`src/rtl/seq_gen_pkg.sv`:
```
// Shared constants for the serial pattern generator: state encoding and
// default pattern/repeat widths.
package seq_gen_pkg;

  localparam int SEQ_GEN_PAT_W = 4;
  localparam int SEQ_GEN_CNT_W = 4;

  localparam logic [1:0] ST_IDLE  = 2'd0;
  localparam logic [1:0] ST_SHIFT = 2'd1;
  localparam logic [1:0] ST_GAP   = 2'd2;
  localparam logic [1:0] ST_DONE  = 2'd3;

  typedef enum logic [1:0] {
    IDLE  = ST_IDLE,
    SHIFT = ST_SHIFT,
    GAP   = ST_GAP,
    DONE  = ST_DONE
  } state_e;

endpackage

```
`src/rtl/seq_piso.sv`:
```
// MSB-first parallel-in/serial-out shift register with load and shift enables.
// next_msb exposes the bit that will sit at the MSB after the coming edge.
module seq_piso #(
  parameter int PAT_W = 4
) (
  input  logic             clk,
  input  logic             rst,
  input  logic             load,
  input  logic             shift,
  input  logic [PAT_W-1:0] din,
  output logic             next_msb
);

  logic [PAT_W-1:0] sreg_q;
  logic [PAT_W-1:0] sreg_d;

  // Load has priority over shift; zeros are shifted in from the LSB.
  always_comb begin
    sreg_d = sreg_q;
    if (load) begin
      sreg_d = din;
    end else if (shift) begin
      sreg_d = {sreg_q[PAT_W-2:0], 1'b0};
    end else begin
      sreg_d = sreg_q;
    end
  end

  // Shift register storage.
  always_ff @(posedge clk) begin
    if (rst) begin
      sreg_q <= '0;
    end else begin
      sreg_q <= sreg_d;
    end
  end

  assign next_msb = sreg_d[PAT_W-1];

endmodule

```
`src/rtl/seq_pattern_gen.sv`:
```
// Serial pattern transmitter: sends a captured pattern MSB first, repeat_n times.
// Define SEQ_GEN_GAP_EN to insert one idle GAP cycle between repetitions.
module seq_pattern_gen
  import seq_gen_pkg::*;
#(
  parameter int PAT_W = SEQ_GEN_PAT_W,
  parameter int CNT_W = SEQ_GEN_CNT_W
) (
  input  logic             clk,
  input  logic             rst,
  input  logic             start,
  input  logic [PAT_W-1:0] pattern,
  input  logic [CNT_W-1:0] repeat_n,
  output logic             x_out,
  output logic             x_valid,
  output logic             busy,
  output logic             done
);

  localparam int BC_W = $clog2(PAT_W);
  localparam logic [BC_W-1:0] BIT_LAST = BC_W'(PAT_W - 1);

  state_e           state_q,   state_d;
  logic [BC_W-1:0]  bit_cnt_q, bit_cnt_d;
  logic [CNT_W-1:0] rep_cnt_q, rep_cnt_d;
  logic [PAT_W-1:0] pat_q,     pat_d;
  logic             x_out_q,   x_out_d;
  logic             x_valid_q, x_valid_d;
  logic             busy_q,    busy_d;
  logic             done_q,    done_d;

  logic             piso_load_s;
  logic             piso_shift_s;
  logic [PAT_W-1:0] piso_din_s;
  logic             piso_next_msb_s;

  seq_piso #(.PAT_W(PAT_W)) u_piso (
    .clk      (clk),
    .rst      (rst),
    .load     (piso_load_s),
    .shift    (piso_shift_s),
    .din      (piso_din_s),
    .next_msb (piso_next_msb_s)
  );

  // Next-state, counters and next values of the registered outputs.
  always_comb begin
    state_d      = state_q;
    bit_cnt_d    = bit_cnt_q;
    rep_cnt_d    = rep_cnt_q;
    pat_d        = pat_q;
    piso_load_s  = 1'b0;
    piso_shift_s = 1'b0;
    piso_din_s   = pat_q;
    x_valid_d    = 1'b0;
    busy_d       = 1'b0;
    done_d       = 1'b0;

    case (state_q)
      IDLE: begin
        if (start) begin
          pat_d     = pattern;
          rep_cnt_d = repeat_n;
          busy_d    = 1'b1;
          if (repeat_n != '0) begin
            piso_load_s = 1'b1;
            piso_din_s  = pattern;
            bit_cnt_d   = BIT_LAST;
            x_valid_d   = 1'b1;
            state_d     = SHIFT;
          end else begin
            done_d  = 1'b1;
            state_d = DONE;
          end
        end else begin
          state_d = IDLE;
        end
      end

      SHIFT: begin
        busy_d = 1'b1;
        if (bit_cnt_q != '0) begin
          piso_shift_s = 1'b1;
          bit_cnt_d    = bit_cnt_q - BC_W'(1);
          x_valid_d    = 1'b1;
        end else begin
          // Last bit of this repetition: the repeat counter saturates at 0.
          rep_cnt_d = (rep_cnt_q != '0) ? (rep_cnt_q - CNT_W'(1)) : rep_cnt_q;
          if (rep_cnt_q > CNT_W'(1)) begin
`ifdef SEQ_GEN_GAP_EN
            state_d = GAP;
`else
            piso_load_s = 1'b1;
            bit_cnt_d   = BIT_LAST;
            x_valid_d   = 1'b1;
            state_d     = SHIFT;
`endif
          end else begin
            done_d  = 1'b1;
            state_d = DONE;
          end
        end
      end

`ifdef SEQ_GEN_GAP_EN
      GAP: begin
        busy_d      = 1'b1;
        piso_load_s = 1'b1;
        bit_cnt_d   = BIT_LAST;
        x_valid_d   = 1'b1;
        state_d     = SHIFT;
      end
`endif

      DONE: begin
        state_d = IDLE;
      end

      default: begin
        state_d = IDLE;
      end
    endcase
  end

  // Serial data is forced low whenever no pattern bit is being presented.
  always_comb begin
    x_out_d = 1'b0;
    if (x_valid_d) begin
      x_out_d = piso_next_msb_s;
    end else begin
      x_out_d = 1'b0;
    end
  end

  // State, counters, captured pattern and registered outputs.
  always_ff @(posedge clk) begin
    if (rst) begin
      state_q   <= IDLE;
      bit_cnt_q <= '0;
      rep_cnt_q <= '0;
      pat_q     <= '0;
      x_out_q   <= 1'b0;
      x_valid_q <= 1'b0;
      busy_q    <= 1'b0;
      done_q    <= 1'b0;
    end else begin
      state_q   <= state_d;
      bit_cnt_q <= bit_cnt_d;
      rep_cnt_q <= rep_cnt_d;
      pat_q     <= pat_d;
      x_out_q   <= x_out_d;
      x_valid_q <= x_valid_d;
      busy_q    <= busy_d;
      done_q    <= done_d;
    end
  end

  assign x_out   = x_out_q;
  assign x_valid = x_valid_q;
  assign busy    = busy_q;
  assign done    = done_q;

endmodule

```
`config.mk`:
```
export PLATFORM = ihp-sg13g2
export DESIGN_NAME = seq_pattern_gen
export DESIGN_NICKNAME = d
export VERILOG_FILES = /design/src/rtl/seq_gen_pkg.sv /design/src/rtl/seq_piso.sv /design/src/rtl/seq_pattern_gen.sv
export SDC_FILE = /design/constraint.sdc
export NUM_CORES = 1
export LEC_CHECK = 0
export CELL_PAD_IN_SITES_DETAIL_PLACEMENT = 1
export CELL_PAD_IN_SITES_GLOBAL_PLACEMENT = 2
export CORE_AREA = 30 30 103 106
export DETAILED_ROUTE_END_ITERATION = 7
export DIE_AREA = 0 0 133 136
export DONT_BUFFER_PORTS = 1
export HOLD_SLACK_MARGIN = 0.03
export PLACE_DENSITY_LB_ADDON = 0.1
export SYNTH_ARGS = -nofsm -noshare
export SYNTH_HDL_FRONTEND = slang
export SYNTH_HIERARCHICAL = 1
export SYNTH_SLANG_ARGS = --single-unit
export TNS_END_PERCENT = 1
```
`constraint.sdc`:
```
create_clock -name clk -period 1.2 [get_ports clk]
set_input_delay 0.24 -clock clk [delete_from_list [all_inputs] [get_ports clk]]
set_output_delay 0.24 -clock clk [all_outputs]
set_load 0.02 [all_outputs]
```
== Yosys cells after proc, flatten, opt, wreduce, memory -nomap -nowiden ==
Index checks and enable logic that the tools add are counted.

* Flip-flop bits (word level): 20
* Bits in latches: 0
* Bits in writable memories: 0
* Bits in read-only memories: 0
* Output and inout bits: 4
* Logic and storage cells: 65
* Memories: 0

* $add $sub $neg: 2
* Multiply operators: 0
* Divide/modulo/power cells: 0
* $lt $le $gt $ge: 1
* Equal/unequal tests: 6
* Shift operators: 0
* Mux-type cells: 35
* Bitwise logic cells: 1
* Reductions and logical operators: 10

{| class="wikitable"
|+ Operator list
! cell !! count
|-
| 4-bit 2-to-1 mux || 8
|-
| 2-bit 2-to-1 mux || 8
|-
| 1-bit 2-to-1 mux || 12
|-
| 2-bit inequality test, second input constant || 4
|-
| 1-bit one-hot mux with 2 select lines || 4
|-
| 2-bit one-hot mux with 2 select lines || 2
|-
| 4-bit one-hot mux with 2 select lines || 1
|-
| 4-bit AND reduction || 2
|-
| 4-bit nonzero test || 2
|-
| 2-bit nonzero test || 3
|-
| 4-bit by 1-bit greater-than comparator with 1-bit output, second input constant || 1
|-
| 4-bit by 1-bit subtractor with 4-bit output, second input constant || 1
|-
| 3-bit inequality test, second input constant || 1
|-
| 2-bit by 1-bit == test with 1-bit output, second input constant || 1
|-
| 2-bit logical NOT || 1
|-
| 2-bit AND reduction || 1
|-
| 2-bit OR reduction || 1
|-
| 2-bit by 1-bit subtractor with 2-bit output, second input constant || 1
|-
| 1-bit inverter || 1
|}

== Depth between registers and ports, before layout ==
Gate-level depths: netlist of run 1.

* Depth in word-level cells: 6
* Gate-level depth with buffers: 7
* Depth with buffers taken out: 6

== Modules after synthesis ==
Netlist of run 1, hierarchy kept.

{| class="wikitable"
|+ Modules (own cells, without submodules)
! module !! times used !! cells each !! area each (sq um) !! sequential area each (sq um)
|-
| seq_pattern_gen || 1 || 90 || 1,525.9 || 783.8
|-
| seq_piso || 1 || 20 || 370.1 || 196.0
|}

== Worst setup path after synthesis of run 1 ==
No wires, ideal clock.

* Path type: input port to flip-flop
* Start: input port repeat_n[2]
* End: register u_piso.sreg_q[3]
* Setup time: 0.119 ns
* Arrival: 1.037 ns
* Setup slack: 0.044 ns
* Stages: 6
* Buffers on the path: 1
* Path through: or4_1 > and3_1 > buf_2 > a21o_1 > mux2_1 > nor2b_1

* Longest elaborated chain between the ends: 5
* Elaborated cells between the ends (all ways): 8
* Classes of those cells: 7 x mux; 1 x reduce/logical

{| class="wikitable"
|+ RTL lines
! element !! line !! text
|-
| from (decl) || seq_pattern_gen.sv:13 || <nowiki>input logic [CNT_W-1:0] repeat_n,</nowiki>
|-
| 4-bit nonzero test || seq_pattern_gen.sv:65 || <nowiki>if (repeat_n != '0) begin</nowiki>
|-
| 1-bit 2-to-1 mux || seq_pattern_gen.sv:65 ||
|-
| 1-bit 2-to-1 mux || seq_pattern_gen.sv:61 || <nowiki>if (start) begin</nowiki>
|-
| 1-bit one-hot mux with 2 select lines || seq_pattern_gen.sv:59 || <nowiki>case (state_q)</nowiki>
|-
| named net piso_load_s || seq_pattern_gen.sv:32 || <nowiki>logic piso_load_s;</nowiki>
|-
| 4-bit 2-to-1 mux || seq_piso.sv:20 || <nowiki>if (load) begin</nowiki>
|-
| named net piso_next_msb_s || seq_pattern_gen.sv:35 || <nowiki>logic piso_next_msb_s;</nowiki>
|-
| to (signal assigned) || seq_piso.sv:34 || <nowiki>sreg_q <= sreg_d;</nowiki>
|-
| to (decl) || seq_piso.sv:14 || <nowiki>logic [PAT_W-1:0] sreg_q;</nowiki>
|}

The timed path passes the listed nets, and every way through them passes these cells.
A chain may end at the register's enable or synchronous reset.

== Worst setup path after layout of run 1 ==
* Start: register state_q[1]
* End: register u_piso.sreg_q[3]

* Elaborated cells between the ends (all ways): 7
* Classes of those cells: 1 x eq/ne; 5 x mux; 1 x reduce/logical

{| class="wikitable"
|+ RTL lines
! element !! line !! text
|-
| from (decl) || seq_pattern_gen.sv:23 || <nowiki>state_e state_q, state_d;</nowiki>
|-
| from (signal assigned) || seq_pattern_gen.sv:147 || <nowiki>state_q <= state_d;</nowiki>
|-
| 2-bit logical NOT || seq_pattern_gen.sv:59 ||
|-
| 4-bit 2-to-1 mux || seq_pattern_gen.sv:59 ||
|-
| named net piso_din_s[3] || seq_pattern_gen.sv:34 || <nowiki>logic [PAT_W-1:0] piso_din_s;</nowiki>
|-
| 4-bit 2-to-1 mux || seq_piso.sv:20 ||
|-
| named net piso_next_msb_s || seq_pattern_gen.sv:35 ||
|}

The timed path passes the listed nets, and every way through them passes these cells. The select of a mux whose other input is x is not followed.

==> results of run 1 <==
==> power by group <==
group | total [W] | switching, W | internal, W
logic | 0.000233 | 0.000120 | 0.000113
clock network | 0.000299 | 0.000146 | 0.000153
registers | 0.00103 | 0.0000385 | 0.000987
==> kinds of logic after synthesis <==
group | after synthesis | share of synthesized area [%]
other | 2 | 0.766
muxes | 10 | 9.57
and+or+nand+nor | 46 | 21.8
buffers and inverters | 6 | 2.11
DFF | 20 | 51.7
AOI/OAI and AO/OA | 25 | 13.3
xor gates and xnor gates | 1 | 0.766
==> cell type report <==
type / count / area share, %
Timing Repair Buffer: 11 / 3.78
Inverter: 3 / 0.757
Multi-Input combinational cell: 82 / 39.9
Clock buffer: 5 / 3.36
Tie cell: 20 / 6.73
Sequential cell: 20 / 45.4
==> registers in the layout, indices dropped and copies added, names as in the netlist <==
register and cells:
pat_q 4, rep_cnt_q 4, u_piso/sreg_q 4, bit_cnt_q 2, state_q 2, busy 1, done 1, x_out 1
x_valid 1
==> worst register-to-register path, stage by stage, from the launching register on <==
cell and delay [ps]:
sg13g2_dfrbpq_1 180, sg13g2_buf_1 120, sg13g2_inv_1 60, sg13g2_and3_1 130
sg13g2_buf_2 120, sg13g2_mux2_1 170, sg13g2_mux2_1 120, sg13g2_nor2b_1 70
==> final timing paths <==
check | from | endpoint | slack (ps) | cells after the start
worst max-delay path | state_q[1]$_SDFFE_PP0P_ | u_piso/sreg_q[3]$_SDFF_PP0_ | 110 | 7
worst min-delay path | rst | rep_cnt_q[3]$_SDFFE_PP0P_ | 100 | 1
worst max register to register | state_q[1]$_SDFFE_PP0P_ | u_piso/sreg_q[3]$_SDFF_PP0_ | 110 | 7
worst min register to register | pat_q[3]$_SDFFE_PP0P_ | pat_q[3]$_SDFFE_PP0P_ | 300 | 2
==> cell usage in the layout (no fill, tap or decap) <==
cell / Yosys / routed
sg13g2_nand2b_1: 5 / 5
sg13g2_nand3_1: 4 / 4
sg13g2_o21ai_1: 7 / 7
sg13g2_nor2_2: 1 / 1
sg13g2_or4_1: 1 / 1
sg13g2_buf_1: 2 / 10
sg13g2_nor3_2: 1 / 1
sg13g2_nand3b_1: 2 / 2
sg13g2_nor2b_2: 2 / 2
sg13g2_a221oi_1: 3 / 3
sg13g2_and2_1: 2 / 2
sg13g2_a21o_1: 2 / 2
sg13g2_a21oi_1: 12 / 12
sg13g2_buf_2: 1 / 1
sg13g2_nor2_1: 10 / 10
sg13g2_dfrbpq_1: 20 / 20
sg13g2_tiehi: 2 / 20
sg13g2_xor2_1: 1 / 1
sg13g2_a22oi_1: 1 / 1
sg13g2_nor2b_1: 4 / 4
sg13g2_nand2_1: 10 / 10
sg13g2_inv_1: 3 / 3
sg13g2_nor3_1: 3 / 3
sg13g2_and3_1: 1 / 1
sg13g2_buf_4: 0 / 5
sg13g2_mux2_1: 10 / 10
==> through the flow <==
step	instances	utilization (%)
final	141	39.4
after global routing	141	39.4
after CTS	141	39.4
after detailed placement	136	38.0
after global placement	136	38.0
after floorplan	128	-
==> metal layers <==
metal   vias up  routed length [um]
Metal1      443                   -
Metal2      355                1820
Metal3        0                1650
Metal4        0                   0
Metal5        -                   0
==> Flow_metrics.wiki, run 1 <==
{| class="wikitable"
! Metric !! Value
|-
| Run status || completed
|-
| Post-synthesis register bit count || 20
|-
| Horizontal die dimension || 133 um
|-
| Starting utilization of the core area || 34.6%
|-
| I/O Pins || 15
|-
| VDD IR-drop max || 2.90 mV
|-
| Share of final-layout standard cells stronger than drive strength 1 || 7.09%
|-
| CP Buf/Inv Count || 3
|-
| Proportion of netlist area held by the largest area contributor || 51.7%
|-
| Initial DRC Count || 18
|-
| Total number of vias || 798
|-
| Die Area || 0.0181 mm^2
|-
| Max clock buf depth || 2
|-
| Metal4 Track Usage GR || 0%
|-
| Final TNS setup || 0 ps
|-
| Arrival time at the worst endpoint || 1170 ps
|-
| Post-route cell area || 0.00216 mm^2
|-
| Critical path launch point type || flip-flop
|-
| Number of detailed-routing iterations run before antenna repair || 4
|-
| Number of antenna violations at the first check in global routing || 0
|-
| DRC violations left || 0
|-
| Peak fanout along the critical path || 5
|-
| Placed cell area || 0.00208 mm^2
|-
| Power density of the placed cells || 722 mW/mm^2
|-
| Count of fill cells added during filler insertion || 403
|-
| Instance count of the mapped netlist || 110
|-
| Metal3 layer usage reported by global route || 5.07%
|-
| Max-cap violations || 0
|-
| Inserted Clock Buffers || 5
|-
| Final Slew Violations || 0
|-
| Metal2 GRT Util || 6.72%
|-
| Total area of multi-input combinational cells || 862 um^2
|-
| Average vias per placed instance || 5.66
|-
| Slowest Stage Delay on Critical Path || 180 ps
|-
| Worst slew margin || 90.3%
|-
| Hold violation total from the final report || 0
|-
| Setup bufs post-CTS || 0
|-
| Total global routing overflow || 0
|-
| Most frequently used cell type in the post-synthesis netlist || sg13g2_dfrbpq_1
|-
| Tapcell count || 0
|-
| Number of buffer cells added on primary ports || 0
|-
| Commonest cells in the netlist || sg13g2_dfrbpq_1 (20), sg13g2_a21oi_1 (12), sg13g2_mux2_1 (10), sg13g2_nand2_1 (10), sg13g2_nor2_1 (10)
|-
| Global-route wire length before repair || 5.59 mm
|-
| Min-Delay Path Class || primary input to flip-flop
|-
| Chip Height || 136 um
|-
| Total wire length || 3.48 mm
|-
| Library cell with the largest summed area after synthesis || sg13g2_dfrbpq_1
|-
| Setup slack after placement || 77.3 ps
|-
| Count of hold buffers inserted by post-cts repair || 0
|-
| Area growth, synth to finish || 13.8%
|-
| CTS root buf || sg13g2_buf_4
|-
| WL per Instance || 24.7 um
|-
| Dominant cell type by count on the critical path || sg13g2_mux2_1
|-
| Final period utilization || 91.1%
|-
| Register area || 980 um^2
|-
| Critical path start-end classification || flip-flop to flip-flop
|-
| All-layer global routing usage || 2.90%
|-
| Primary FF master, synth || sg13g2_dfrbpq_1
|-
| Leakage power total || 200 nW
|-
| Global placer's final weighted congestion || 0.475
|-
| Max frequency || 915 MHz
|-
| Count of yosys warnings during synthesis || 4
|-
| Gr busiest metal || Metal2
|-
| Least setup slack across all paths after layout || 107 ps
|-
| Crit-path cells || buf_1, inv_1, and3_1, buf_2, mux2_1, mux2_1, nor2b_1
|-
| Cell type of the slowest stage on the worst timing path || sg13g2_dfrbpq_1
|-
| Final net count || 154
|-
| Final setup vio count || 0
|-
| Antenna diode count || 0
|-
| Largest cells by area after synthesis || sg13g2_dfrbpq_1 (52%), sg13g2_mux2_1 (9.6%), sg13g2_a21oi_1 (5.7%)
|-
| CTS tree || done
|-
| Minimum hold slack || 96.7 ps
|-
| Largest net degree at the start of global routing || 20
|-
| Post-synthesis cell area || 0.00190 mm^2
|-
| Clock Pin Slew Worst Setup and Hold Paths || 40 ps
|-
| Insertion delay of the later-clocked pin in the worst-skew pair || 190 ps
|-
| Number of clock sinks || 20
|-
| Critical Path End Type || flip-flop
|-
| Tot Pwr || 0.00156 W
|-
| Final setup skew || 5.09 ps
|-
| RSZ-0062 raised after global routing || no
|-
| Final antenna-violating net count || 0
|-
| Std-Cell Core Area || 0.00548 mm^2
|-
| Number of max-fanout violations in the final report || 0
|-
| Clock period minus final worst setup slack || 1090 ps
|-
| Post-synthesis area per instance || 17.2 um^2
|-
| Depth of the CTS H-tree || 2
|-
| Number of standard-cell rows in the floorplan || 20
|-
| CP delay by family, top || buffers and inverters
|-
| Register area share after synthesis || 51.7%
|-
| Via count of the first global-routing pass || 937
|-
| Count of different cell masters after synthesis || 25
|-
| Placed wire-length estimate || 2.72 mm
|-
| Number of gates resized after CTS || 0
|-
| Req. time, crit path || 1280 ps
|-
| Transition at the pin with the smallest max-transition slack || 242 ps
|}
Power figures use the tool's default switching activity.
==> run 2, diff against run 1 <==
PLACE_DENSITY_LB_ADDON = 0.3   (was 0.1)
==> Flow_metrics.wiki, run 2 (same netlist as run 1, synthesis figures left out) <==
{| class="wikitable"
! Metric !! Value
|-
| Most frequent cells in the layout || sg13g2_dfrbpq_1 (20), sg13g2_tiehi (20), sg13g2_a21oi_1 (12)
|-
| Antenna diode count || 0 (unchanged)
|-
| Registers with the highest flip-flop counts || pat_q (4), rep_cnt_q (4), u_piso/sreg_q (4)
|-
| Worst slew margin || 88.4% (-2.0 points)
|-
| Final antenna-violating net count || 0 (unchanged)
|-
| Post-route cell area || 0.00216 mm^2 (unchanged)
|-
| Register-to-register setup slack || 100 ps (about the same)
|-
| Final period utilization || 91.4% (+0.27 points)
|-
| Crit-path cells || nand2b_1, nor2_1, a21o_1, mux2_1, nor2b_1
|-
| Number of max-fanout violations in the final report || 0 (unchanged)
|-
| Total length of routed Metal3 wires || 1.53 mm (-7.4%)
|-
| Average vias per placed instance || 5.86 (+3.5%)
|-
| Share of final-layout standard cells stronger than drive strength 1 || 7.09% (unchanged)
|-
| Number of antenna violations at the first check in global routing || 0 (unchanged)
|-
| Max frequency || 912 MHz (-0.30%)
|-
| Tapcell count || 0 (unchanged)
|-
| Min-Delay Path Class || primary input to flip-flop
|-
| Slowest Stage Delay on Critical Path || 230 ps (+50 ps)
|-
| Global-route wire length before repair || 5.75 mm (+2.8%)
|-
| Final TNS setup || 0 ps (unchanged)
|-
| Hold violation total from the final report || 0 (unchanged)
|-
| Final setup vio count || 0 (unchanged)
|-
| WL per Instance || 25.8 um (+4.5%)
|-
| VDD IR-drop max || 5.75 mV (+98%)
|-
| Number of standard-cell rows in the floorplan || 20 (unchanged)
|-
| Startpoint of the tightest hold check path || rst
|-
| Total global routing overflow || 0 (unchanged)
|-
| Length of routed Metal4 wiring || 0 um (unchanged)
|-
| Routed length on Metal2 || 2.10 mm (+15%)
|-
| Via count of the first global-routing pass || 920 (-1.8%)
|-
| Number of gates resized after CTS || 0 (unchanged)
|-
| Arrival time at the worst endpoint || 1180 ps (about the same)
|-
| Clock Pin Slew Worst Setup and Hold Paths || 40 ps (about the same)
|-
| Min-Delay Path Depth || 1 (unchanged)
|-
| Total number of vias || 826 (+3.5%)
|-
| Worst Setup SP || state_q[0]$_SDFFE_PP0P_
|-
| Total wire length || 3.63 mm (+4.5%)
|-
| Max-cap violations || 0 (unchanged)
|-
| Peak fanout along the critical path || 6 (+1)
|-
| Power density of the placed cells || 729 mW/mm^2 (+0.98%)
|-
| Non-filler cells, final || 141 (unchanged)
|-
| Final setup skew || 4.23 ps (-0.859 ps)
|-
| I/O Pins || 15 (unchanged)
|-
| Startpoint of the lowest-slack register-to-register path || state_q[0]$_SDFFE_PP0P_
|-
| Insertion delay of the later-clocked pin in the worst-skew pair || 190 ps (about the same)
|-
| Max clock buf depth || 2 (unchanged)
|-
| Area growth, synth to finish || 13.8% (unchanged)
|-
| Largest net degree at the start of global routing || 20 (unchanged)
|-
| Global placer's final weighted congestion || 0.486 (+2.1%)
|-
| Number of detailed-routing iterations run before antenna repair || 2 (-2)
|-
| Depth of the CTS H-tree || 2 (unchanged)
|-
| Register-to-Register Path Depth || 5 (-2)
|-
| CTS root buf || sg13g2_buf_4
|-
| Req. time, crit path || 1280 ps (about the same)
|-
| Critical path start-end classification || flip-flop to flip-flop
|-
| Inserted Clock Buffers || 5 (unchanged)
|-
| Number of buffer cells added on primary ports || 0 (unchanged)
|-
| CTS tree || done
|-
| Clock period minus final worst setup slack || 1100 ps (+3.29 ps)
|-
| CP Buf/Inv Count || 0 (-3)
|-
| DRC violations left || 0 (unchanged)
|-
| Starting utilization of the core area || 34.6% (unchanged)
|-
| CP delay by family, top || simple AND/OR/NAND/NOR gates
|-
| Count of hold buffers inserted by post-cts repair || 0 (unchanged)
|-
| Critical path launch point type || flip-flop
|-
| RSZ-0062 raised after global routing || no
|-
| Placed Cells incl. Taps || 136 (unchanged)
|-
| Cell type of the slowest stage on the worst timing path || sg13g2_dfrbpq_1
|-
| Placed cell area || 0.00208 mm^2 (unchanged)
|-
| Final Slew Violations || 0 (unchanged)
|-
| Critical Path End Type || flip-flop
|-
| Leakage power total || 202 nW (+0.99%)
|-
| Final core occ || 39.4% (unchanged)
|-
| Final net count || 154 (unchanged)
|-
| Placed wire-length estimate || 2.82 mm (+3.7%)
|-
| Run status || completed
|-
| All-layer global routing usage || 2.97% (+0.073 points)
|-
| Horizontal die dimension || 133 um (unchanged)
|-
| Std-Cell Core Area || 0.00548 mm^2 (unchanged)
|-
| Chip Height || 136 um (unchanged)
|-
| Die Area || 0.0181 mm^2 (unchanged)
|-
| Setup bufs post-CTS || 0 (unchanged)
|-
| Initial DRC Count || 20 (+2)
|-
| Hold worst-path end || rep_cnt_q[1]$_SDFFE_PP0P_
|-
| Transition at the pin with the smallest max-transition slack || 291 ps (+49.0 ps)
|-
| Number of clock sinks || 20 (unchanged)
|-
| Worst reg2reg endpoint || u_piso/sreg_q[3]$_SDFF_PP0_
|}
-- run 2: power by group --
part | total [W] | switching, W | internal [W]
Clock | 0.000309 | 0.000156 | 0.000153
Combinational | 0.000237 | 0.000123 | 0.000113
Sequential | 0.00103 | 0.0000406 | 0.000987
Total | 0.00157 | 0.000320 | 0.00125
-- run 2: worst max-delay path by stage --
stage	end	slack (ps)	depth (start not counted)
floorplan	u_piso/sreg_q[3]$_SDFF_PP0_	40	6
global placement	u_piso/sreg_q[0]$_SDFFE_PP0P_	100	7
detailed placement	u_piso/sreg_q[3]$_SDFF_PP0_	70	6
CTS	u_piso/sreg_q[3]$_SDFF_PP0_	100	5
global route	u_piso/sreg_q[3]$_SDFF_PP0_	30	5
finish	u_piso/sreg_q[3]$_SDFF_PP0_	100	5
-- run 2: through the flow --
stage	setup WS, ps	total power (W)	hold WS, ps
after floorplan	43.6	0.00121	277
after global placement	95.2	0.00127	291
after detailed placement	73.6	0.00127	294
after CTS	98.3	0.00159	93.9
after global routing	32.4	0.00164	93.9
final	104	0.00157	94.3
-- run 2: metal layers --
metal	GRT usage, %	vias to the layer above	part of all wire [%]
Metal1	-	445	-
Metal2	7.90	381	58
Metal3	4.45	0	42
Metal4	0	0	0
Metal5	0	-	0
-- run 2: cell type report --
| type | count | area (um^2) |
|---|---|---|
| Inverter | 3 | 16.3 |
| Sequential cell | 20 | 980 |
| Fill cell | 392 | 3320 |
| Timing Repair Buffer | 11 | 81.6 |
| Multi-Input combinational cell | 82 | 862 |
| Clock buffer | 5 | 72.6 |
| Tie cell | 20 | 145 |
==> run 3, diff against run 2 <==
ABC_AREA = 1   (was default)
CORE_AREA = 30 30 106 109   (was 30 30 103 106)
DIE_AREA = 0 0 136 139   (was 0 0 133 136)
==> Flow_metrics.wiki, run 3 <==
{| class="wikitable"
! Metric !! Value
|-
| Run status || completed
|-
| Peak fanout along the critical path || 4 (-2)
|-
| CP delay by family, top || simple AND/OR/NAND/NOR gates
|-
| Total number of vias || 887 (+7.4%)
|-
| Library cell with the largest summed area after synthesis || sg13g2_dfrbpq_1
|-
| Tapcell count || 0 (unchanged)
|-
| Least setup slack across all paths after layout || 95.3 ps (-8.26 ps)
|-
| WL per Instance || 21.3 um (-17%)
|-
| Inserted Clock Buffers || 5 (unchanged)
|-
| Proportion of netlist area held by the largest area contributor || 50.0% (-1.7 points)
|-
| Most common library cell in the layout ignoring fill and taps || sg13g2_nand2_1
|-
| Power density of the placed cells || 742 mW/mm^2 (+1.7%)
|-
| Via count of the first global-routing pass || 931 (+1.2%)
|-
| Critical Path End Type || flip-flop
|-
| Number of detailed-routing iterations run before antenna repair || 4 (+2)
|-
| CP Buf/Inv Count || 5 (+5)
|-
| Final antenna-violating net count || 0 (unchanged)
|-
| Clock period minus final worst setup slack || 1100 ps (+8.26 ps)
|-
| Gr busiest metal || Metal2
|-
| Cell type of the slowest stage on the worst timing path || sg13g2_dfrbpq_1
|-
| Most frequently used cell type in the post-synthesis netlist || sg13g2_nand2_1
|-
| Min-Delay Path Class || primary input to flip-flop
|-
| Hold violation total from the final report || 0 (unchanged)
|-
| Final period utilization || 92.1% (+0.69 points)
|-
| Final net count || 178 (+16%)
|-
| Instance count of the mapped netlist || 136 (+24%)
|-
| Number of max-fanout violations in the final report || 0 (unchanged)
|-
| Setup slack after placement || 45.0 ps (-28.6 ps)
|-
| Most frequent cells in the layout || sg13g2_nand2_1 (31), sg13g2_dfrbpq_1 (20), sg13g2_tiehi (20)
|-
| Number of buffer cells added on primary ports || 0 (unchanged)
|-
| All-layer global routing usage || 2.65% (-0.32 points)
|-
| CTS root buf || sg13g2_buf_4
|-
| Max frequency || 905 MHz (-0.75%)
|-
| Depth of the CTS H-tree || 2 (unchanged)
|-
| Arrival time at the worst endpoint || 1180 ps (about the same)
|-
| VDD IR-drop max || 4.94 mV (-14%)
|-
| Commonest cells in the netlist || sg13g2_nand2_1 (32), sg13g2_dfrbpq_1 (20), sg13g2_nor2_1 (18)
|-
| Count of yosys warnings during synthesis || 4 (unchanged)
|-
| Final Slew Violations || 0 (unchanged)
|-
| Metal4 Track Usage GR || 0% (unchanged)
|-
| Register area share after synthesis || 50.0% (-1.7 points)
|-
| Metal2 GRT Util || 6.71% (-1.2 points)
|-
| Total wire length || 3.52 mm (-3.2%)
|-
| Global-route wire length before repair || 5.54 mm (-3.5%)
|-
| Post-synthesis register bit count || 20 (unchanged)
|-
| Max clock buf depth || 2 (unchanged)
|-
| Clock Pin Slew Worst Setup and Hold Paths || 40 ps (about the same)
|-
| Final setup skew || 2.59 ps (-1.65 ps)
|-
| Number of standard-cell rows in the floorplan || 20 (unchanged)
|-
| Registers with the highest flip-flop counts || pat_q (4), rep_cnt_q (4), u_piso/sreg_q (4)
|-
| Transition at the pin with the smallest max-transition slack || 261 ps (-30.0 ps)
|-
| Post-synthesis cell area || 0.00196 mm^2 (+3.4%)
|-
| Global placer's final weighted congestion || 0.472 (-2.9%)
|-
| Final TNS setup || 0 ps (unchanged)
|-
| Number of antenna violations at the first check in global routing || 0 (unchanged)
|-
| Placed Cells incl. Taps || 158 (+16%)
|-
| DRC violations left || 0 (unchanged)
|-
| Starting utilization of the core area || 34.4% (-0.18 points)
|-
| Post-synthesis area per instance || 14.4 um^2 (-16%)
|-
| Average vias per placed instance || 5.38 (-8.2%)
|-
| CTS tree || done
|-
| Number of clock sinks || 20 (unchanged)
|-
| Leakage power total || 209 nW (+3.8%)
|-
| Area growth, synth to finish || 11.6%
|-
| Die Area || 0.0189 mm^2 (+4.5%)
|-
| Max-cap violations || 0 (unchanged)
|-
| Largest cells by area after synthesis || sg13g2_dfrbpq_1 (50%), sg13g2_nand2_1 (12%), sg13g2_nor2_1 (6.7%)
|-
| Primary FF master, synth || sg13g2_dfrbpq_1
|-
| Initial DRC Count || 19 (-5.0%)
|-
| Critical path start-end classification || flip-flop to flip-flop
|-
| Worst slew margin || 89.6% (+1.2 points)
|-
| Count of different cell masters after synthesis || 21 (-16%)
|-
| Total global routing overflow || 0 (unchanged)
|-
| Horizontal die dimension || 136 um (+2.3%)
|-
| I/O Pins || 15 (unchanged)
|-
| Slowest Stage Delay on Critical Path || 230 ps (about the same)
|-
| Std-Cell Core Area || 0.00570 mm^2 (+4.0%)
|-
| Largest net degree at the start of global routing || 15 (-25%)
|-
| Critical path launch point type || flip-flop
|-
| Crit-path cells || inv_4, nand3_1, buf_4, inv_4, nand2_2, o21ai_1, buf_2, inv_2, nand2_1, nor2_1, nor2_1, and2_1
|-
| Antenna diode count || 0 (unchanged)
|-
| Chip Height || 139 um (+2.2%)
|-
| Non-filler cells, final || 165 (+17%)
|-
| Req. time, crit path || 1270 ps (about the same)
|-
| Placed wire-length estimate || 2.83 mm (+0.37%)
|-
| Final setup vio count || 0 (unchanged)
|-
| Share of final-layout standard cells stronger than drive strength 1 || 11.5% (+4.4 points)
|-
| Insertion delay of the later-clocked pin in the worst-skew pair || 190 ps (about the same)
|-
| Metal3 layer usage reported by global route || 4.13% (-0.32 points)
|}
==> run 3: worst paths after layout <==
path                                                     from                       endpoint  slack, ps  cells past startpoint
worst max register to register        state_q[1]$_SDFFE_PP0P_               x_out$_SDFF_PP0_        100                     12
worst min-delay path                                      rst      bit_cnt_q[0]$_SDFFE_PP0P_        100                      1
worst min register to register  u_piso/sreg_q[1]$_SDFFE_PP0P_  u_piso/sreg_q[1]$_SDFFE_PP0P_        310                      2
worst max-delay path                  state_q[1]$_SDFFE_PP0P_               x_out$_SDFF_PP0_        100                     12
==> run 3: routing by layer <==
metal | wire length, um | vias up
Metal5 | 0 | -
Metal4 | 54 | 0
Metal3 | 1480 | 8
Metal2 | 1980 | 389
Metal1 | - | 490
==> run 3: kinds of logic (layout without fill, tap and decap cells) <==
group / Yosys count / after routing / synth area share [%]
AND/OR/NAND/NOR: 74 / 74 / 30.7
AO/OA/AOI/OAI: 24 / 24 / 11.5
flip-flops: 20 / 20 / 50.0
buffers and inverters: 16 / 27 / 7.12
other: 2 / 20 / 0.740
==> run 3: layout make-up <==
cell class	instances	area [um^2]
tie	20	145
clock buffer	5	72.6
timing repair buffer	8	67.1
multi-input combinational	98	831
inverter	14	92.5
sequential	20	980
fill	435	3510
==> run 3: metrics by stage <==
| stage | total power (W) | cell area [um^2] | hold slack (ps) | utilization, % |
|---|---|---|---|---|
| 2_1_floorplan | 0.00127 | 2090 | 277 | - |
| 5_1_grt | 0.00170 | 2190 | 102 | 38.4 |
| 3_3_place_gp | 0.00132 | 2090 | 298 | 36.7 |
| 6_report | 0.00162 | 2190 | 104 | 38.4 |
| 3_5_place_dp | 0.00133 | 2090 | 300 | 36.7 |
| 4_1_cts | 0.00163 | 2160 | 104 | 37.9 |
==> run 3: power by group <==
group | internal (W) | switching (W) | total, W
logic | 0.000102 | 0.000168 | 0.000270
clock network | 0.000153 | 0.000144 | 0.000298
registers | 0.00101 | 0.0000435 | 0.00106
total | 0.00127 | 0.000356 | 0.00162
==> run 3: what timing repair did <==
item                       in CTS  in global routing
gates resized for setup         0                  1
hold endpoints to repair        0                  0
setup endpoints to repair       0                  4
hold buffers                    0                  0
setup buffers                   0                  2
